The PDK used here is IHP SG13G2 with a modified .lib file: the timing, capacitance and power values were changed, while the .lef, .gds and wire RC files are unchanged. All results below are for the modified .lib, and differ from what the original PDK gives.

File: config.mk
export PLATFORM = ihp-sg13g2
export DESIGN_NAME = alion_fetch_align
export DESIGN_NICKNAME = d
export VERILOG_FILES = /design/src/rtl/alion_fetch_align.sv
export SDC_FILE = /design/constraint.sdc
export NUM_CORES = 1
export LEC_CHECK = 0
export BUFFER_PORTS_ARGS = -buffer_cell sg13g2_buf_2
export CAP_MARGIN = 10
export CORE_AREA = 20 20 203 206
export DETAILED_ROUTE_END_ITERATION = 8
export DIE_AREA = 0 0 223 226
export LIB_FILES = /design/modified/sg13g2_stdcell_typ_1p20V_25C.lib
export PLACE_DENSITY = 0.83
export SLEW_MARGIN = 15
export SYNTH_ARGS = -nofsm -noshare
export SYNTH_HDL_FRONTEND = slang
export SYNTH_SLANG_ARGS = --single-unit
File: constraint.sdc
create_clock -name clk -period 2.7 [get_ports clk]
set_input_delay 0.135 -clock clk [delete_from_list [all_inputs] [get_ports clk]]
set_output_delay 0.135 -clock clk [all_outputs]
set_load 0.01 [all_outputs]
File: src/rtl/alion_fetch_align.sv
// Instruction fetch aligner: word-aligned fetches into a 4-halfword queue,
// one RV32IC instruction (16- or 32-bit, any halfword alignment) per handshake.
module alion_fetch_align #(
    parameter logic [31:0] RESET_PC = 32'h0000_0000
) (
    input  logic        clk,
    input  logic        resetn,
    input  logic        redir_valid,
    input  logic [31:0] redir_pc,
    output logic        mem_valid,
    output logic        mem_instr,
    output logic [31:0] mem_addr,
    input  logic        mem_ready,
    input  logic [31:0] mem_rdata,
    output logic        ins_valid,
    input  logic        ins_ready,
    output logic [31:0] ins_pc,
    output logic [31:0] ins_data,
    output logic        ins_rvc
);

    logic [15:0] hq [4];
    logic [2:0]  cnt;
    logic [31:0] hpc;
    logic [31:1] fpc;
    logic        drop;

    logic        compressed;
    logic        deq;
    logic        hs;
    logic        enq;
    logic [2:0]  deq_n;
    logic [2:0]  enq_n;
    logic [2:0]  cnt_nx;
    logic [31:1] fpc_nx;
    logic [1:0]  base;
    logic [15:0] hq_sh [4];
    logic [15:0] hq_nx [4];

    assign compressed = (hq[0][1:0] != 2'b11);
    assign ins_valid  = compressed ? (cnt >= 3'd1) : (cnt >= 3'd2);
    assign ins_data   = compressed ? {16'h0000, hq[0]} : {hq[1], hq[0]};
    assign ins_pc     = hpc;
    assign ins_rvc    = compressed;
    assign mem_instr  = 1'b1;

    assign deq    = ins_valid && ins_ready;
    assign hs     = mem_valid && mem_ready;
    assign enq    = hs && !drop;
    assign deq_n  = deq ? (compressed ? 3'd1 : 3'd2) : 3'd0;
    assign enq_n  = enq ? (fpc[1] ? 3'd1 : 3'd2) : 3'd0;
    assign cnt_nx = cnt - deq_n + enq_n;
    assign fpc_nx = enq ? {fpc[31:2] + 30'd1, 1'b0} : fpc;

    // Shift out consumed halfwords first, then append behind what remains
    always_comb begin
        hq_sh = hq;
        case (deq_n)
            3'd1: begin
                hq_sh[0] = hq[1];
                hq_sh[1] = hq[2];
                hq_sh[2] = hq[3];
                hq_sh[3] = 16'h0000;
            end
            3'd2: begin
                hq_sh[0] = hq[2];
                hq_sh[1] = hq[3];
                hq_sh[2] = 16'h0000;
                hq_sh[3] = 16'h0000;
            end
            default: ;
        endcase
        hq_nx = hq_sh;
        base  = cnt[1:0] - deq_n[1:0];
        if (enq) begin
            if (fpc[1]) begin
                hq_nx[base] = mem_rdata[31:16];
            end else begin
                hq_nx[base]         = mem_rdata[15:0];
                hq_nx[base + 2'd1]  = mem_rdata[31:16];
            end
        end
    end

    always_ff @(posedge clk) begin
        if (!resetn) begin
            for (int i = 0; i < 4; i++) hq[i] <= 16'h0000;
            cnt       <= 3'd0;
            drop      <= 1'b0;
            hpc       <= RESET_PC & ~32'd1;
            fpc       <= RESET_PC[31:1];
            mem_valid <= 1'b0;
            mem_addr  <= 32'h0000_0000;
        end else if (redir_valid) begin
            cnt <= 3'd0;
            hpc <= redir_pc & ~32'd1;
            fpc <= redir_pc[31:1];
            // A stalled request cannot be withdrawn; mark it for discard instead
            if (mem_valid && !mem_ready) begin
                drop <= 1'b1;
            end else begin
                drop      <= 1'b0;
                mem_valid <= 1'b1;
                mem_addr  <= {redir_pc[31:2], 2'b00};
            end
        end else begin
            hq  <= hq_nx;
            cnt <= cnt_nx;
            fpc <= fpc_nx;
            if (deq) hpc <= hpc + (compressed ? 32'd2 : 32'd4);
            if (hs) drop <= 1'b0;
            if (!mem_valid || mem_ready) begin
                mem_valid <= (cnt_nx <= 3'd2);
                mem_addr  <= {fpc_nx[31:2], 2'b00};
            end
        end
    end

endmodule

File: ihp-sg13g2_excerpts/config.mk
# Excerpt of ihp-sg13g2/config.mk
# A value set with ?= is a default, which the design's own settings replace.
export DONT_USE_CELLS += \
sg13g2_lgcp_1 \
sg13g2_sighold \
sg13g2_slgcp_1 \
sg13g2_dfrbp_2
export MIN_ROUTING_LAYER    ?= Metal2
export MAX_ROUTING_LAYER    ?= Metal5
File: ihp-sg13g2_excerpts/tech.lef
# Excerpt of ihp-sg13g2/lef/sg13g2_tech.lef
LAYER Metal2
  TYPE ROUTING ;
  DIRECTION VERTICAL ;
  PITCH 0.48 ;
  WIDTH 0.20 ;
END Metal2
LAYER Metal3
  TYPE ROUTING ;
  DIRECTION HORIZONTAL ;
  PITCH 0.42 ;
  WIDTH 0.20 ;
END Metal3
LAYER Metal4
  TYPE ROUTING ;
  DIRECTION VERTICAL ;
  PITCH 0.48 ;
  WIDTH 0.20 ;
END Metal4
LAYER Metal5
  TYPE ROUTING ;
  DIRECTION HORIZONTAL ;
  PITCH 0.42 ;
  WIDTH 0.20 ;
END Metal5
# Excerpt of ihp-sg13g2/lef/sg13g2_stdcell.lef
SITE CoreSite
  CLASS CORE ;
  SIZE 0.48 BY 3.78 ;
END CoreSite
File: ihp-sg13g2_excerpts/setRC.tcl
# Excerpt of ihp-sg13g2/setRC.tcl
# kohm/um and pF/um, for estimates until the routed wires are extracted.
set_layer_rc -layer Metal2 -resistance 2.53519E-03 -capacitance 1.69121E-04
set_layer_rc -layer Metal3 -resistance 1.54329E-03 -capacitance 1.82832E-04
set_layer_rc -layer Metal4 -resistance 6.31424E-04 -capacitance 1.66454E-04
set_layer_rc -layer Metal5 -resistance 6.84051E-04 -capacitance 8.57431E-05
set_wire_rc -signal -resistance 2.07259E-03 -capacitance 1.73072E-04
set_wire_rc -clock -resistance 2.48603E-03 -capacitance 1.44812E-04
File: ihp-sg13g2_excerpts/modified/cells.lib
/* Modified .lib (not the original IHP SG13G2 values) */
/* An excerpt, not the whole library; the values are the modified ones that the flow read. It holds,
   for a selection of cell families, the type with the most instances after synthesis (run 1). It
   also covers part of the worst setup path after layout (run 1). Some of that path's arcs have
   their delay table, with only the index points near the path's slews and loads. Further tables are
   examples, with their first few index points only. Other cells, attributes and tables are omitted.
   */
/* /design/modified/sg13g2_stdcell_typ_1p20V_25C.lib (modified) */
library (sg13g2_stdcell_typ_1p20V_25C) {
  delay_model : table_lookup;
  capacitive_load_unit (1,pf);
  leakage_power_unit : "1pW";
  time_unit : "1ns";
  voltage_unit : "1V";
  nom_voltage : 1.2;
  power_lut_template (POWER_7x7ds1) {
    variable_1 : input_transition_time;
    variable_2 : total_output_net_capacitance;
  }
  lu_table_template (TIMING_DELAY_7x7ds1) {
    variable_1 : input_net_transition;
    variable_2 : total_output_net_capacitance;
  }
  power_lut_template (passive_POWER_7x1ds1) {
    variable_1 : input_transition_time;
  }
  cell (sg13g2_a21oi_1) {
    area : 9.072;
    cell_leakage_power : 87.0025;
    pin (Y) {
      direction : "output";
      function : "!((A1*A2)+B1)";
      timing () {
        related_pin : "A2";
        timing_sense : negative_unate;
        timing_type : combinational;
        cell_rise (TIMING_DELAY_7x7ds1) {
          index_1 ("0.0186, 0.0966, 0.174");
          index_2 ("0.001, 0.0234");
          values ( \
            "0.0478026, 0.162212", \
            "0.0723183, 0.191084", \
            "0.0871183, 0.215304" \
          );
        }
      }
      internal_power () {
        related_pin : "B1";
        rise_power (POWER_7x7ds1) {
          index_1 ("0.0186, 0.0966");
          index_2 ("0.001, 0.0234, 0.039");
          values ( \
            "0.00189611, 0.00227442, 0.00223953", \
            "0.00184585, 0.00206401, 0.00210462" \
          );
        }
      }
    }
    pin (A1) {
      direction : "input";
      capacitance : 0.0022303;
      rise_capacitance : 0.00220958;
      fall_capacitance : 0.00225102;
    }
    pin (A2) {
      direction : "input";
      capacitance : 0.00225662;
      rise_capacitance : 0.00229091;
      fall_capacitance : 0.00222234;
    }
    pin (B1) {
      direction : "input";
      capacitance : 0.00212993;
      rise_capacitance : 0.00218211;
      fall_capacitance : 0.00207776;
    }
  }
  cell (sg13g2_and2_1) {
    area : 9.072;
    cell_leakage_power : 125.225;
    pin (X) {
      direction : "output";
      function : "(A*B)";
      timing () {
        related_pin : "A";
        timing_sense : positive_unate;
        timing_type : combinational;
        cell_rise (TIMING_DELAY_7x7ds1) {
          index_1 ("0.0186, 0.0966, 0.174");
          index_2 ("0.001, 0.0234");
          values ( \
            "0.0417674, 0.0851017", \
            "0.0620469, 0.105994", \
            "0.0753549, 0.119823" \
          );
        }
      }
    }
    pin (A) {
      direction : "input";
      capacitance : 0.00241543;
      rise_capacitance : 0.00241715;
      fall_capacitance : 0.0024137;
    }
    pin (B) {
      direction : "input";
      capacitance : 0.00240931;
      rise_capacitance : 0.00246002;
      fall_capacitance : 0.0023586;
    }
  }
  cell (sg13g2_buf_1) {
    area : 7.2576;
    cell_leakage_power : 72.8092;
    pin (X) {
      direction : "output";
      function : "A";
      timing () {
        related_pin : "A";
        timing_sense : positive_unate;
        timing_type : combinational;
        cell_rise (TIMING_DELAY_7x7ds1) {
          index_1 ("0.0186, 0.0966, 0.174");
          index_2 ("0.0234, 0.039, 0.0648");
          values ( \
            "0.0807205, 0.111224, 0.161573", \
            "0.10446, 0.135012, 0.185283", \
            "0.119545, 0.15004, 0.200395" \
          );
        }
      }
    }
    pin (A) {
      direction : "input";
      capacitance : 0.00190125;
      rise_capacitance : 0.00192589;
      fall_capacitance : 0.0018766;
    }
  }
  cell (sg13g2_dfrbpq_1) {
    area : 48.9888;
    cell_leakage_power : 541.147;
    pin (Q) {
      direction : "output";
      function : "IQ";
      timing () {
        related_pin : "CLK";
        timing_sense : non_unate;
        timing_type : rising_edge;
        cell_fall (TIMING_DELAY_7x7ds1) {
          index_1 ("0.0186, 0.0966");
          index_2 ("0.0234, 0.039");
          values ( \
            "0.204936, 0.238856", \
            "0.241916, 0.275971" \
          );
        }
      }
    }
    pin (CLK) {
      direction : "input";
      capacitance : 0.00240962;
      rise_capacitance : 0.00258333;
      fall_capacitance : 0.00220696;
      internal_power () {
        rise_power (passive_POWER_7x1ds1) {
          index_1 ("0.0186, 0.0966, 0.174");
          values ( \
            "0.00806416, 0.00778216, 0.00780144" \
          );
        }
      }
    }
    pin (D) {
      direction : "input";
      capacitance : 0.00123507;
      rise_capacitance : 0.00122629;
      fall_capacitance : 0.00124386;
    }
    pin (RESET_B) {
      direction : "input";
      capacitance : 0.00442539;
      rise_capacitance : 0.00443403;
      fall_capacitance : 0.00441819;
    }
    ff (IQ,IQN) {
      clear : "RESET_B'";
      clocked_on : "CLK";
      next_state : "D";
    }
  }
  cell (sg13g2_inv_1) {
    area : 5.4432;
    cell_leakage_power : 58.593;
    pin (Y) {
      direction : "output";
      function : "!(A)";
      timing () {
        related_pin : "A";
        timing_sense : negative_unate;
        timing_type : combinational;
        cell_rise (TIMING_DELAY_7x7ds1) {
          index_1 ("0.0186, 0.0966");
          index_2 ("0.001, 0.0234");
          values ( \
            "0.0160405, 0.0662196", \
            "0.0310701, 0.0993556" \
          );
        }
      }
    }
    pin (A) {
      direction : "input";
      capacitance : 0.00312552;
      rise_capacitance : 0.00318193;
      fall_capacitance : 0.00306912;
    }
  }
  cell (sg13g2_mux2_1) {
    area : 18.144;
    cell_leakage_power : 270.973;
    pin (X) {
      direction : "output";
      function : "(!S*A0)+(S*A1)";
      timing () {
        related_pin : "A0";
        timing_sense : positive_unate;
        timing_type : combinational;
        cell_rise (TIMING_DELAY_7x7ds1) {
          index_1 ("0.0186, 0.0966, 0.174");
          index_2 ("0.001, 0.0234, 0.039");
          values ( \
            "0.0443246, 0.0839456, 0.10885", \
            "0.0642493, 0.104057, 0.129016", \
            "0.0778078, 0.118117, 0.143155" \
          );
        }
      }
    }
    pin (A0) {
      direction : "input";
      capacitance : 0.00225225;
      rise_capacitance : 0.00228664;
      fall_capacitance : 0.00221784;
    }
    pin (A1) {
      direction : "input";
      capacitance : 0.00233653;
      rise_capacitance : 0.00237079;
      fall_capacitance : 0.00230228;
    }
    pin (S) {
      direction : "input";
      capacitance : 0.00409075;
      rise_capacitance : 0.00412824;
      fall_capacitance : 0.00405326;
    }
  }
  cell (sg13g2_nand2_1) {
    area : 7.2576;
    cell_leakage_power : 66.6214;
    pin (Y) {
      direction : "output";
      function : "!(A*B)";
    }
    pin (A) {
      direction : "input";
      capacitance : 0.00225103;
      rise_capacitance : 0.00228356;
      fall_capacitance : 0.00221849;
    }
    pin (B) {
      direction : "input";
      capacitance : 0.00232293;
      rise_capacitance : 0.0024149;
      fall_capacitance : 0.00223096;
    }
  }
  cell (sg13g2_nand3_1) {
    area : 9.072;
    pin (Y) {
      direction : "output";
      function : "!(A*B*C)";
      timing () {
        related_pin : "C";
        timing_sense : negative_unate;
        timing_type : combinational;
        cell_fall (TIMING_DELAY_7x7ds1) {
          index_1 ("0.0186, 0.0966, 0.174");
          index_2 ("0.001, 0.0234");
          values ( \
            "0.0400058, 0.134759", \
            "0.058025, 0.156634", \
            "0.0699223, 0.175128" \
          );
        }
      }
    }
    pin (A) {
      direction : "input";
      capacitance : 0.00224622;
      rise_capacitance : 0.00227428;
      fall_capacitance : 0.00221816;
    }
    pin (B) {
      direction : "input";
      capacitance : 0.0023474;
      rise_capacitance : 0.00242963;
      fall_capacitance : 0.00226517;
    }
    pin (C) {
      direction : "input";
      capacitance : 0.00232375;
      rise_capacitance : 0.0024182;
      fall_capacitance : 0.00222931;
    }
  }
  cell (sg13g2_nor2_1) {
    area : 7.2576;
    cell_leakage_power : 53.071;
    pin (Y) {
      direction : "output";
      function : "!(A+B)";
    }
    pin (A) {
      direction : "input";
      capacitance : 0.00291905;
      rise_capacitance : 0.00289169;
      fall_capacitance : 0.00294641;
    }
    pin (B) {
      direction : "input";
      capacitance : 0.0028023;
      rise_capacitance : 0.00287306;
      fall_capacitance : 0.00273153;
    }
  }
  cell (sg13g2_nor2b_2) {
    area : 12.7008;
    pin (Y) {
      direction : "output";
      function : "!(A+!B_N)";
      timing () {
        related_pin : "A";
        timing_sense : negative_unate;
        timing_type : combinational;
        cell_rise (TIMING_DELAY_7x7ds1) {
          index_1 ("0.0186, 0.0966");
          index_2 ("0.001, 0.0468");
          values ( \
            "0.022427, 0.12185", \
            "0.0374529, 0.147637" \
          );
        }
      }
    }
    pin (A) {
      direction : "input";
      capacitance : 0.00544478;
      rise_capacitance : 0.00559486;
      fall_capacitance : 0.00529472;
    }
    pin (B_N) {
      direction : "input";
      capacitance : 0.00257325;
      rise_capacitance : 0.00261602;
      fall_capacitance : 0.00253048;
    }
  }
  cell (sg13g2_o21ai_1) {
    area : 9.072;
    cell_leakage_power : 127.906;
    pin (Y) {
      direction : "output";
      function : "!((A1+A2)*B1)";
      timing () {
        related_pin : "A1";
        timing_sense : negative_unate;
        timing_type : combinational;
        cell_rise (TIMING_DELAY_7x7ds1) {
          index_1 ("0.0186, 0.0966, 0.174");
          index_2 ("0.001, 0.0234");
          values ( \
            "0.0588205, 0.196792", \
            "0.0839065, 0.225308", \
            "0.100218, 0.249713" \
          );
        }
      }
      internal_power () {
        related_pin : "B1";
        rise_power (POWER_7x7ds1) {
          index_1 ("0.0186, 0.0966");
          index_2 ("0.001, 0.0234, 0.039");
          values ( \
            "0.00172614, 0.00224959, 0.00224182", \
            "0.00156982, 0.00200902, 0.00204874" \
          );
        }
      }
    }
    pin (A1) {
      direction : "input";
      capacitance : 0.00310183;
      rise_capacitance : 0.00318705;
      fall_capacitance : 0.00301661;
    }
    pin (A2) {
      direction : "input";
      capacitance : 0.00307335;
      rise_capacitance : 0.00324534;
      fall_capacitance : 0.00290137;
    }
    pin (B1) {
      direction : "input";
      capacitance : 0.00295286;
      rise_capacitance : 0.00303565;
      fall_capacitance : 0.00287007;
    }
  }
  cell (sg13g2_or2_1) {
    area : 9.072;
    cell_leakage_power : 96.5118;
    pin (X) {
      direction : "output";
      function : "(A+B)";
      timing () {
        related_pin : "A";
        timing_sense : positive_unate;
        timing_type : combinational;
        cell_rise (TIMING_DELAY_7x7ds1) {
          index_1 ("0.0186, 0.0966, 0.174");
          index_2 ("0.001, 0.0234");
          values ( \
            "0.0417114, 0.0905323", \
            "0.0692125, 0.118421", \
            "0.0869478, 0.136799" \
          );
        }
      }
    }
    pin (A) {
      direction : "input";
      capacitance : 0.00234531;
      rise_capacitance : 0.00233634;
      fall_capacitance : 0.00235428;
    }
    pin (B) {
      direction : "input";
      capacitance : 0.00218226;
      rise_capacitance : 0.00223151;
      fall_capacitance : 0.00213301;
    }
  }
  cell (sg13g2_tiehi) {
    area : 7.2576;
    cell_leakage_power : 69.0987;
    pin (L_HI) {
      direction : "output";
      function : "1";
    }
  }
  cell (sg13g2_xnor2_1) {
    area : 14.5152;
    cell_leakage_power : 229.825;
    pin (Y) {
      direction : "output";
      function : "!(A^B)";
      timing () {
        related_pin : "A";
        timing_sense : non_unate;
        timing_type : combinational;
        cell_rise (TIMING_DELAY_7x7ds1) {
          index_1 ("0.0186, 0.0966");
          index_2 ("0.001, 0.0234, 0.039");
          values ( \
            "0.0380773, 0.13049, 0.193443", \
            "0.0573565, 0.153008, 0.216215" \
          );
        }
      }
    }
    pin (A) {
      direction : "input";
      capacitance : 0.00601532;
      rise_capacitance : 0.00605083;
      fall_capacitance : 0.0059798;
    }
    pin (B) {
      direction : "input";
      capacitance : 0.00544449;
      rise_capacitance : 0.00546728;
      fall_capacitance : 0.0054217;
    }
  }
}
Results with the modified .lib:
Word-level counts from Yosys, hierarchy flattened. Cells that the tools add are included.

Register bits: 164. Bits of input ports: 69. Output and inout port bits: 100. Word-level logic and storage cells: 78.

Add/subtract/negate cells: 6. Magnitude comparators: 7. Equality and inequality tests: 4. Mux-type cells: 30. Bitwise operators: 3. Reduce and logical (&&, ||, !) cells: 16.

Operators with widths (number): $bwmux 64 (3); $mux 32 (6); $mux 64 (2); $pmux 64 s2 (1); $demux 16 s2 (2); $mux 31 (2); $add 32x3->32 (1); $mux 16 (2); $add 30x1->30 const B (1); $mux 2 (4); $reduce_bool 2->1 (4); $mux 1 (7); $ge 3x3->1 const B (2); $logic_and 1x1->1 (6); $lt 3x1->1 const B (2); $not 2->3 (2); $ne 2x2->1 const B (2); $add 3x2->3 (1); $ge 3x1->1 const B (1); $ge 3x2->1 const B (1); $le 3x2->1 const B (1); $logic_not 1->1 (3); $mux 3 (1); $sub 3x2->3 (1); other kinds (8) (8).

Longest topological paths before layout. Gate-level depths: netlist (run 1).

Depth in word-level cells: 14. Depth in mapped cells: 12. Depth with buffers taken out: 7.

Worst setup path after synthesis (run 1). Ideal clock, no wire load.

Path type: reg-to-reg. From: reg hpc[2], in the netlist ins_pc[2]. To: reg hpc[25], in the netlist ins_pc[25]. Library setup time: 119 ps. Arrival: 905 ps. Required time: 2581 ps. Setup slack: 1676 ps. Cell stages (with the launch flop): 9. Buffers on the path: 2. Clock period less this slack: 1024 ps. Path through: dfrbpq_1 -> buf_8 -> nand4_1 -> or4_1 -> nor4_2 -> buf_8 -> nand4_1 -> xor2_1 -> a21oi_1.

Cells in the longest elaborated chain, start to end: 3.

RTL lines: from (decl) (line 24) `logic [31:0] hpc;`; from (signal assigned) (line 90) `hpc <= RESET_PC & ~32'd1;`; from (signal assigned) (line 96) `hpc <= redir_pc & ~32'd1;`; from (signal assigned) (line 110) `if (deq) hpc <= hpc + (compressed ? 32'd2 : 32'd4);`; $add 32x3->32 (line 110); $mux 32 (line 110); $mux 32 (line 94) `end else if (redir_valid) begin`.

No other way between the ends. The select of a mux whose other input is x is not followed. A chain may end at the register's enable or synchronous reset.

Worst setup path after layout (run 1).
From: reg cnt[1]. To: reg hq[27] (netlist bit).

Cells in the longest elaborated chain, start to end: 14. Elaborated cells on any way between the ends: 27. Those cells by class: add/sub: 2; order compare: 6; eq/ne: 2; mux: 12; bitwise: 2; reduce/logical: 3.

RTL lines: from (decl) (line 23) `logic [2:0] cnt;`; from (signal assigned) (line 108) `cnt <= cnt_nx;`; $ge 3x2->1 / $ge 3x1->1 (equally long branches) (line 41) `assign ins_valid = compressed ? (cnt >= 3'd1) : (cnt >= 3'd2);`; $mux 1 (line 41); $logic_and 1x1->1 (line 47) `assign deq = ins_valid && ins_ready;`; $mux 2 (line 50) `assign deq_n = deq ? (compressed ? 3'd1 : 3'd2) : 3'd0;`; $sub 2x2->2 (line 74) `base = cnt[1:0] - deq_n[1:0];`; $add 2x1->2 / $not 2->3 (equally long branches) (line 80, 77, 79); $not 2->3 (not written as such), or another cell as far along (line 80) `hq_nx[base + 2'd1] = mem_rdata[31:16];`; $ge 3x3->1 (not written as such), or another cell as far along (line 80); $logic_and 1x1->1 (not written as such) / $mux 16 (equally long branches) (line 80, 77, 79); $mux 16 (not written as such) / $demux 16 s2 (equally long branches) (line 80, 77, 79); $demux 16 s2 / $bwmux 64 (equally long branches) (line 80, 79); $bwmux 64 (line 80); $mux 64 (line 76) `if (fpc[1]) begin`; $mux 64 * (line 75) `if (enq) begin`; to (signal assigned) (line 107) `hq <= hq_nx;`; to (decl) (line 22) `logic [15:0] hq [4];`.

Mark *: on every way between the ends. The rest lies on a longest branch, timed or not.

Use of the excerpt's cells after synthesis (run 1).
Instances and area: o21ai_1 (number 168, area 1524.1 µm²); dfrbpq_1 (number 161, area 7887.2 µm²); a21oi_1 (number 139, area 1261.0 µm²); nand2_1 (number 110, area 798.3 µm²); buf_1 (number 95, area 689.5 µm²); nand3_1 (number 79, area 716.7 µm²); mux2_1 (number 60, area 1088.6 µm²); nor2_1 (number 58, area 420.9 µm²); and2_1 (number 57, area 517.1 µm²); or2_1 (number 50, area 453.6 µm²); inv_1 (number 30, area 163.3 µm²); xnor2_1 (number 29, area 420.9 µm²); nor2b_2 (number 2, area 25.4 µm²); tiehi (number 1, area 7.3 µm²); types not in the excerpt (23) (number 314, area 3741.2 µm²); all cells (number 1353, area 19715.2 µm²).

Cell delays on the worst setup path of the routed design (run 1). Extracted parasitics: loads include the wires, and delays are computed at the effective capacitance, not at the whole load.

Path type: reg-to-reg. Launch clock arrival: 0.2227 ns.

Arcs: dfrbpq_1 (arc CLK -> Q, edges rise -> fall, input wire delay 0.0000 ns, input slew 0.0187 ns, output load 0.0341 pF, arc delay 0.2276 ns); buf_1 (arc A -> X, edges fall -> fall, input wire delay 0.0009 ns, input slew 0.1076 ns, output load 0.0272 pF, arc delay 0.1074 ns); nor2b_2 (arc A -> Y, edges fall -> rise, input wire delay 0.0002 ns, input slew 0.0634 ns, output load 0.0208 pF, arc delay 0.0767 ns); nand3_1 (arc C -> Y, edges rise -> fall, input wire delay 0.0002 ns, input slew 0.0769 ns, output load 0.0229 pF, arc delay 0.1484 ns); a221oi_1 (arc B1 -> Y, edges fall -> rise, input wire delay 0.0005 ns, input slew 0.1464 ns, output load 0.0279 pF, arc delay 0.3328 ns); nor2b_2 (arc B_N -> Y, edges rise -> rise, input wire delay 0.0005 ns, input slew 0.3480 ns, output load 0.0224 pF, arc delay 0.1797 ns); buf_1 (arc A -> X, edges rise -> rise, input wire delay 0.0002 ns, input slew 0.0805 ns, output load 0.0270 pF, arc delay 0.1062 ns); buf_1 (arc A -> X, edges rise -> rise, input wire delay 0.0007 ns, input slew 0.0813 ns, output load 0.0410 pF, arc delay 0.1335 ns); a21oi_1 (arc A2 -> Y, edges rise -> fall, input wire delay 0.0010 ns, input slew 0.1206 ns, output load 0.0063 pF, arc delay 0.0904 ns); a21oi_1 (arc A2 -> Y, edges fall -> rise, input wire delay 0.0001 ns, input slew 0.0564 ns, output load 0.0035 pF, arc delay 0.0729 ns).

Arrival: 1.7026 ns. Required time: 2.8022 ns. Setup slack: 1.0995 ns.

Results with the modified .lib:
==> metrics.yaml, run 1 <==
status: "complete, but fails checks"
violations: "fanout limit"
drv_cap: 0
peakVddDrop_mv: 5.60
relSlewSlack: 0.841
post-route-util: 0.711
rsz0062_at_grt: "no"
ctsHoldBuffers: 0
ys_ff_latch: 161
num_io_pins: 169
cts_tree: "built"
place_ws_ps: 1190
ys_types: 37
place_area_sq_mm: 0.0220
area_delta_synth_final_pct: 19.3
grt_pass1_vias: 10800
fin_skew_ps: 19.5
grt_max_degree: 17
required_ps: 2800
clock_sinks: 161
final.setup.tns_ps: 0
drv_fanout: 1
dr_total_vias: 11200
antenna_cells: 0
power_mw: 5.73
synth_warnings: 1
syn_inst: 1353
h-tree-depth: 5
maxSlewViolCount: 0
drc: 0
fillers: 1541
start_util: 0.596
overflow: 0
final_antenna_net_count: 0
syn-cell-area_sq_mm: 0.0197
die_w_microns: 223
finalNonFillerCells: 1717
critPathArrivalTime_ps: 1700
nets: 1787
io_buffers: 163
holdWs_ps: 48.0
synth.avg_cell_area_sq_um: 14.6
fin_crit_ps: 1600
cts_buffers: 49
placementRows: 48
dp_hpwl_mm: 36.3
final_layout_size_suffix_gt1_frac: 0.131
critPathMaxFanout: 8
fin_ws_ps: 1100
path_class: "reg -> reg"
grt.total_usage: 0.123
via_per_inst: 6.50
drt_iter0_drc: 799
finalSetupViolations: 0
synth-seq-area-share: 0.400
coreArea_sq_mm: 0.0331
clk_pin_slew_ps: 20
post-cts-setup-buffer-count: 0
place_congestion: 0.525
fp.dieArea_sq_mm: 0.0504
root_buffer: "buf_8"
drtPass1Iterations: 5
post-route-cell-area_sq_mm: 0.0235
n_tap_cell: 0
wirelength_mm: 47.5
place_inst: 1667
cts_resized: 0
cp-start-kind: "flop"
fin_crit_sh: 0.593
antenna_found_initial: 0
hp-class: "in -> reg"
die_height_microns: 226
p_leak_nw: 794
grt_pass1_wl_mm: 73.1
clk_latency_ps: 240
wl_per_cell_microns: 27.7
cts_buffer_depth: 3
clock.fmax_mhz: 625
cp-end-kind: "flop"
hold_viol_final: 0
tightest_slew_ps: 398
p_per_area_mw_per_mm2: 244
[layout make-up]
class | count | area (sq um) | area share
flip-flops and latches | 161 | 7890 | 0.335
clock buffers | 50 | 1510 | 0.0643
multi-input cells | 1007 | 10300 | 0.436
tie cells | 165 | 1200 | 0.0509
inverters | 32 | 178 | 0.00756
repair buffers | 302 | 2490 | 0.106
[cells in the final DEF (no fill, tap or decap), types with 3 or more instances in the layout]
cell	n
nor2_1	58
and4_1	4
and3_1	8
or2_1	50
nor3_1	17
and2_1	57
tiehi	162
buf_2	164
dfrbpq_1	161
buf_8	33
nand2_1	110
buf_1	139
nor4_1	4
nand4_1	29
a21o_1	17
inv_1	30
a21oi_1	139
xor2_1	26
nand3b_1	4
or4_1	3
o21ai_1	168
mux2_1	60
nand3_1	79
tielo	3
a22oi_1	51
nor2b_1	4
nand2b_1	38
buf_16	16
nor3_2	3
a221oi_1	39
xnor2_1	29
or3_1	3
[critical path, cell delays in order (launching register included)]
cell and delay, ps:
dfrbpq_1 230, buf_1 110, nor2b_2 80, nand3_1 150, a221oi_1 330, nor2b_2 180, buf_1 110, buf_1 130
a21oi_1 90, a21oi_1 70
[per-layer routing]
layer   GRT usage  wire length [microns]  part of all wire
Metal2      0.315                  23500              0.50
Metal3      0.185                  20200              0.43
Metal4    0.00413                   3580             0.075
Metal5          0                    113            0.0024
[logic make-up after synthesis]
logic type	synth area share
AND/OR/NAND/NOR	0.214
AO/OA/AOI/OAI	0.210
buffers and inverters	0.0789
flip-flops	0.400
multiplexers	0.0552
XOR/XNOR	0.0405
other	0.000736
[sequential cells by signal, summed over array words and instances, names as in the netlist]
register	flops
mem_valid	1
mem_addr	30
ins_pc	31
hq	64
fpc	31
cnt	3
drop	1
[synth_stat cells, drive strengths merged]
library cell	count	area, sq um
o21ai	168	1520
dfrbpq	161	7890
buf	151	1380
a21oi	141	1290
nand2	110	798
nand3	79	717
mux2	60	1090
nor2	59	432
and2	57	517
a22oi	51	553
or2	50	454
a221oi	39	566
nand2b	38	345
inv	32	178
nand4	29	316
xnor2	29	421
xor2	26	377
nor3	20	203
a21o	17	216
and3	8	102
nor2b	6	61.7
nor4	6	87.1
and4	4	58.1
nand3b	4	50.8
or3	3	38.1
or4	3	43.5
tiehi	1	7.26
tielo	1	7.26
[path summary, 6_finish.rpt]
check                start           end  slack (ps)  cells after the start
max reg2reg         cnt[1]        hq[27]        1100                      9
min          mem_rdata[26]        hq[58]          50                      3
max                 cnt[1]        hq[27]        1100                      9
min reg2reg   mem_addr[31]  mem_addr[31]         260                      2
[power breakdown]
group          total, mW  switching [mW]  internal, mW
combinational      0.832           0.508         0.324
sequential          2.61          0.0931          2.51
clock               2.30           0.732          1.56
total               5.73            1.33          4.40
No activity file was read; power rests on OpenSTA's default activity.
==> inputs of run 2 (changes only) <==
--- a/config.mk
+++ b/config.mk
@@ -5,13 +5,14 @@
 export SDC_FILE = /design/constraint.sdc
 export NUM_CORES = 1
 export LEC_CHECK = 0
+export ABC_AREA = 1
 export BUFFER_PORTS_ARGS = -buffer_cell sg13g2_buf_2
 export CAP_MARGIN = 10
-export CORE_AREA = 20 20 203 206
+export CORE_AREA = 20 20 215 218
 export DETAILED_ROUTE_END_ITERATION = 8
-export DIE_AREA = 0 0 223 226
+export DIE_AREA = 0 0 235 238
 export LIB_FILES = /design/modified/sg13g2_stdcell_typ_1p20V_25C.lib
-export PLACE_DENSITY = 0.83
+export PLACE_DENSITY = 0.82
 export SLEW_MARGIN = 15
 export SYNTH_ARGS = -nofsm -noshare
 export SYNTH_HDL_FRONTEND = slang
==> constraint.sdc (replaced) <==
create_clock -name clk -period 1.55 [get_ports clk]
set_input_delay 0.0775 -clock clk [delete_from_list [all_inputs] [get_ports clk]]
set_output_delay 0.0775 -clock clk [all_outputs]
set_load 0.01 [all_outputs]
Results with the modified .lib:
==> metrics.yaml, run 2 <==
final_layout_size_suffix_gt1_frac: 0.125  # -0.00568
finalSetupViolations: 2  # +2
holdPathEnd: "fpc[27]"
cts_buffer_depth: 3  # unchanged
layout_commonest_cell: "nand2_1"
required_ps: 1680  # -1120 ps
yosysMostFrequentCell: "nand2_1"
clk_pin_slew_ps: 20  # about the same
grt_max_degree: 17  # unchanged
die_height_microns: 238  # +5.3%
syn_inst: 1975  # +46%
grt_pass1_vias: 13000  # +21%
critPathMaxFanout: 5  # -3
path_class: "reg -> reg"
drt_iter0_drc: 1433  # +79%
synth_warnings: 1  # unchanged
fin_crit_sh: 1.03  # +0.434
root_buffer: "buf_8"
finalNonFillerCells: 2401  # +40%
hold_start: "redir_pc[27]"
dp_hpwl_mm: 43.9  # +21%
cp-end-kind: "flop"
placementRows: 51  # +6.3%
die_w_microns: 235  # +5.4%
cts_tree: "built"
via_per_inst: 5.94  # -8.8%
clock_sinks: 161  # unchanged
largest_reg_flops: 64  # unchanged
top_register: "hq"
num_io_pins: 169  # unchanged
grt.total_usage: 0.129  # +0.00571
yosys-top-cells-count: "nand2_1, inv_1, o21ai_1, buf_1, dfrbpq_1"
synth-seq-area-share: 0.350  # -0.0504
p_int_mw: 8.19  # +86%
peakVddDrop_mv: 10.5  # +88%
start_util: 0.602  # +0.00606
drc: 0  # unchanged
io_buffers: 163  # unchanged
drv_fanout: 1  # unchanged
clk_latency_ps: 240  # about the same
relSlewSlack: 0.873  # +0.0318
synth_largest_area_cell: "dfrbpq_1"
cts_buffers: 49  # unchanged
critPathArrivalTime_ps: 1720  # +20 ps
violations: "fanout limit, setup timing"
hp-class: "in -> reg"
antenna_found_initial: 0  # unchanged
tightest_slew_ps: 318  # -79.8 ps
ys.flop_type: "dfrbpq_1"
coreArea_sq_mm: 0.0375  # +13%
maxSlewViolCount: 0  # unchanged
area_delta_synth_final_pct: 20.8
cp-start-kind: "flop"
place_ws_ps: 18.8  # -1170 ps
rr_endpoint: "ins_pc[31]"
fp.dieArea_sq_mm: 0.0559  # +11%
seqPwrFrac: 0.402  # -0.052
dr_total_vias: 14300  # +28%
drtPass1Iterations: 5  # unchanged
clock.fmax_mhz: 628  # +0.59%
p_per_area_mw_per_mm2: 421  # +73%
wl_per_cell_microns: 23.6  # -15%
grt_pass1_wl_mm: 85.9  # +17%
power_frac_clock: 0.352  # -0.048
p_leak_nw: 815  # +2.6%
synth_area_leaders: "dfrbpq_1, nand2_1, o21ai_1, inv_1, buf_1"
holdWs_ps: 23.2  # -24.8 ps
yosys.area.top_type_share: 0.350  # -0.0504
syn-cell-area_sq_mm: 0.0226  # +14%
rrSetupSlack_ps: -40  # -1140 ps
nets: 2471  # +38%
final_antenna_net_count: 0  # unchanged
synth.avg_cell_area_sq_um: 11.4  # -22%
status: "complete, but fails checks"
fin_ws_ps: -41.1  # -1140 ps
ys_ff_latch: 161  # unchanged
min_path_cells: 5  # +2
fin_crit_ps: 1590  # -9.34 ps
hold_viol_final: 0  # unchanged
antenna_cells: 0  # unchanged
h-tree-depth: 5  # unchanged
fin_skew_ps: 18.3  # -1.21 ps
n_tap_cell: 0  # unchanged
place_inst: 2295  # +38%
place_congestion: 0.582  # +11%
layout_common_cells: "nand2_1, inv_1, o21ai_1"
drv_cap: 0  # unchanged
overflow: 0  # unchanged
rsz0062_at_grt: "yes"
ys_types: 32  # -14%
timing.rr.start: "hq[48]"
p_sw_mw: 3.29  # +150%
switching_share: 0.286  # +0.0538
combinationalPowerShare: 0.246  # +0.101
r2r_cells: 19  # +10
wirelength_mm: 56.8  # +20%
==> run 2: changes by cell type in the layout (fill, tap and decap cells not counted), moves of 49 or more <==
cell	change
and2_1	-52
inv_1	+308
a21oi_1	-83
buf_1	+71
or2_1	-49
o21ai_1	+65
a21o_1	+67
nand2_1	+291
mux2_1	-60
nor2_1	+52
==> run 2: area by class of cell <==
class / instances / area, sq um
fill: 1859 / 10200
tie: 165 / 1200
sequential: 161 / 7890
multi-input combinational: 1278 / 11400
clock buffer: 50 / 1510
inverter: 343 / 1880
timing repair buffer: 404 / 3350
==> run 2: what timing repair did <==
item / in CTS / in global routing
gates resized for setup: 0 / 42
setup endpoints to repair: 0 / 101
hold buffers: 4 / 3
setup buffers: 0 / 49
hold endpoints to repair: 4 / 3
==> run 2: critical path, stage by stage, from the launching register on <==
cell and delay (ps):
dfrbpq_2 180, nand2_2 50, nand2_2 30, nand4_1 70
buf_2 80, nor3_2 90, nand4_1 80, buf_2 70
nor2b_2 70, nand4_1 70, buf_2 70, nor3_2 110
nand4_1 150, nor2b_2 90, nand3_1 70, nand2_1 40
nand3_1 80, nand2_2 40, nand2_2 30, inv_1 20
==> run 2: kinds of logic (layout without fill, tap and decap cells) <==
logic type	Yosys count	count (layout)	share of synthesized area
flops	161	161	0.350
compound gates	395	395	0.174
other cells	2	165	0.000644
xor+xnor	15	15	0.00965
simple gates	868	868	0.318
buf+inv	534	797	0.147
==> run 2: how the worst max path moves through the flow <==
stage | from | endpoint | slack (ps) | cells past startpoint
2_1_floorplan | mem_valid | mem_addr[29] | 250 | 20
3_3_place_gp | cnt[0] | hq[22] | 70 | 18
3_5_place_dp | cnt[0] | hq[24] | 20 | 18
4_1_cts | hq[49] | ins_pc[31] | 8 | 16
5_1_grt | ins_pc[1] | ins_pc[29] | -80 | 19
6_report | hq[48] | ins_pc[31] | -40 | 19
==> run 2: power by group through the flow <==
stage / logic (mW) / clock network, mW / registers (mW)
6_report: 2.82 / 4.05 / 4.61
5_1_grt: 3.15 / 4.26 / 4.64
2_1_floorplan: 1.84 / 0 / 4.58
3_5_place_dp: 2.68 / 0 / 4.63
4_1_cts: 2.71 / 4.07 / 4.61
3_3_place_gp: 2.59 / 0 / 4.62
==> run 2: per-stage QoR <==
step / cell area [sq um] / total power, mW / setup TNS [ps] / util
final: 27200 / 11.5 / -57.2 / 0.727
after global routing: 27200 / 12.1 / -183 / 0.727
after CTS: 26700 / 11.4 / 0 / 0.712
after detailed placement: 25100 / 7.30 / 0 / 0.670
after global placement: 25100 / 7.21 / 0 / 0.670
after floorplan: 23700 / 6.42 / 0 / -
==> run 2: metal layers <==
metal | GRT usage | routed length [microns] | vias up
Metal3 | 0.183 | 22300 | 913
Metal2 | 0.334 | 28500 | 6306
Metal4 | 0.0141 | 5880 | 19
Metal5 | 0 | 93 | -
Metal1 | - | - | 7013
==> inputs of run 3 (changes only) <==
--- a/config.mk
+++ b/config.mk
@@ -8,11 +8,13 @@
 export ABC_AREA = 1
 export BUFFER_PORTS_ARGS = -buffer_cell sg13g2_buf_2
 export CAP_MARGIN = 10
-export CORE_AREA = 20 20 215 218
+export CELL_PAD_IN_SITES_DETAIL_PLACEMENT = 1
+export CELL_PAD_IN_SITES_GLOBAL_PLACEMENT = 1
+export CORE_AREA = 18 18 243 246
 export DETAILED_ROUTE_END_ITERATION = 8
-export DIE_AREA = 0 0 235 238
+export DIE_AREA = 0 0 261 264
 export LIB_FILES = /design/modified/sg13g2_stdcell_typ_1p20V_25C.lib
-export PLACE_DENSITY = 0.82
+export PLACE_DENSITY_LB_ADDON = 0.1
 export SLEW_MARGIN = 15
 export SYNTH_ARGS = -nofsm -noshare
 export SYNTH_HDL_FRONTEND = slang
==> constraint.sdc (replaced) <==
create_clock -name clk -period 1.57 [get_ports clk]
set_input_delay 0.0785 -clock clk [delete_from_list [all_inputs] [get_ports clk]]
set_output_delay 0.0785 -clock clk [all_outputs]
set_load 0.01 [all_outputs]
Results with the modified .lib:
==> metrics.yaml, run 3 (synthesis results as in run 2) <==
drt_iter0_drc: 876  # -39%
largest_reg_flops: 64  # unchanged
root_buffer: "buf_8"
drtPass1Iterations: 4  # -1
cts_buffer_depth: 3  # unchanged
relSlewSlack: 0.842  # -0.0313
cp-end-kind: "flop"
grt_pass1_wl_mm: 97.8  # +14%
grt.total_usage: 0.121  # -0.00744
p_leak_nw: 1510  # +85%
critPathMaxFanout: 5  # unchanged
finalSetupViolations: 0  # -2
fp.dieArea_sq_mm: 0.0689  # +23%
required_ps: 1690  # about the same
n_tap_cell: 0  # unchanged
wirelength_mm: 63.7  # +12%
num_io_pins: 169  # unchanged
place_area_sq_mm: 0.0252  # +0.21%
clock_sinks: 161  # unchanged
fillers: 3926  # +110%
grt_pass1_vias: 13700  # +5.3%
hp-class: "in -> reg"
drv_fanout: 1  # unchanged
drv_cap: 0  # unchanged
violations: "fanout limit"
overflow: 0  # unchanged
fin_crit_sh: 0.942  # -0.0848
clk_latency_ps: 230  # about the same
hold_viol_final: 0  # unchanged
status: "complete, but fails checks"
grt_max_degree: 17  # unchanged
h-tree-depth: 5  # unchanged
clock.fmax_mhz: 676  # +7.6%
post-route-util: 0.528  # -0.199
top_register: "hq"
place_congestion: 0.532  # -8.6%
post-route-cell-area_sq_mm: 0.0269  # -1.2%
peakVddDrop_mv: 7.85  # -25%
dp_hpwl_mm: 50.8  # +16%
crit_chain: "nand2_2, nand2_2, nand4_1, nor3_2, nand4_1, buf_2, nor2b_2, nand2_2, nor2_2, nand4_1, nor2_2, nand2_2, nor2_2, buf_1, a21oi_1, nor2_1, o21ai_1, inv_1"
placementRows: 60  # +18%
clk_pin_slew_ps: 20  # about the same
cts_buffers: 49  # unchanged
final.setup.tns_ps: 0  # +57.2 ps
nets: 2445  # -1.1%
cp-start-kind: "flop"
critPathMaxStageDelay_ps: 170  # about the same
antenna_cells: 0  # unchanged
crit_slowest_cell: "dfrbpq_1"
dr_total_vias: 13600  # -4.4%
critPathArrivalTime_ps: 1600  # -120 ps
antenna_found_initial: 0  # unchanged
via_per_inst: 5.74  # -3.3%
fin_crit_ps: 1480  # -113 ps
power_mw: 11.5  # +0.27%
layout_commonest_cell: "nand2_1"
final_antenna_net_count: 0  # unchanged
path_common_cell: "nand2_2"
wl_per_cell_microns: 26.8  # +14%
die_w_microns: 261  # +11%
final_layout_size_suffix_gt1_frac: 0.115  # -0.0108
tightest_slew_ps: 397  # +78.6 ps
fin_skew_ps: 6.00  # -12.3 ps
cts_tree: "built"
die_height_microns: 264  # +11%
path_class: "reg -> reg"
start_util: 0.443  # -0.159
area_delta_synth_final_pct: 19.3
drc: 0  # unchanged
layout_common_cells: "nand2_1, inv_1, o21ai_1"
maxSlewViolCount: 0  # unchanged
coreArea_sq_mm: 0.0509  # +36%
p_per_area_mw_per_mm2: 428  # +1.5%
io_buffers: 163  # unchanged
## run 3: changes by cell type in the layout (fill, tap and decap cells not counted), sizes merged
cell | previous run | this run
dlygate4sd3 | 7 | 3
buf | 447 | 425
## run 3: per-stage QoR
step | cells | hold slack, ps | setup slack [ps]
2_1_floorplan | 2138 | 177 | 271
3_3_place_gp | 2303 | 236 | 129
3_5_place_dp | 2303 | 237 | 68.6
4_1_cts | 2356 | 8.04 | 65.7
5_1_grt | 2375 | 5.54 | -37.4
6_report | 2375 | 32.5 | 91.4
## run 3: area by class of cell
| type | instances | area, sq um | share of cell area |
|---|---|---|---|
| sequential | 161 | 7890 | 0.293 |
| clock buffer | 50 | 1510 | 0.0562 |
| timing repair buffer | 378 | 3100 | 0.115 |
| multi-input combinational | 1278 | 11300 | 0.421 |
| tie | 165 | 1200 | 0.0445 |
| inverter | 343 | 1870 | 0.0695 |
## run 3: critical path, delay by kind of cell (launching register included)
kind	cells	cell delay, ps
flip-flops	1	170
buffers and inverters	3	150
AND/OR/NAND/NOR	13	940
AO/OA/AOI/OAI	2	110
## run 3: path summary, 6_finish.rpt
kind | start | endpoint | slack, ps | cells after the start
max | hq[48] | ins_pc[24] | 90 | 18
min reg2reg | fpc[1] | fpc[1] | 270 | 2
min | redir_pc[1] | fpc[1] | 30 | 3
max reg2reg | hq[48] | ins_pc[24] | 90 | 18
## run 3: where the power goes
| part | switching (mW) | total, mW | internal (mW) |
|---|---|---|---|
| Combinational | 1.86 | 2.86 | 1.00 |
| Sequential | 0.174 | 4.56 | 4.38 |
| Clock | 1.40 | 4.09 | 2.69 |
## run 3: repair_timing
action / 4_1_cts / 5_1_grt
hold buffers: 3 / 0
setup endpoints to repair: 0 / 51
resized for setup: 0 / 13
endpoints found under the hold margin: 3 / 0
setup buffers: 0 / 19
## run 3: per-layer routing
metal	part of all wire	wire length [microns]	global-route usage	up-vias
Metal4	0.055	3480	0.00623	0
Metal1	-	-	-	6956
Metal5	0	0	0	-
Metal2	0.56	35500	0.333	6206
Metal3	0.39	24800	0.166	464
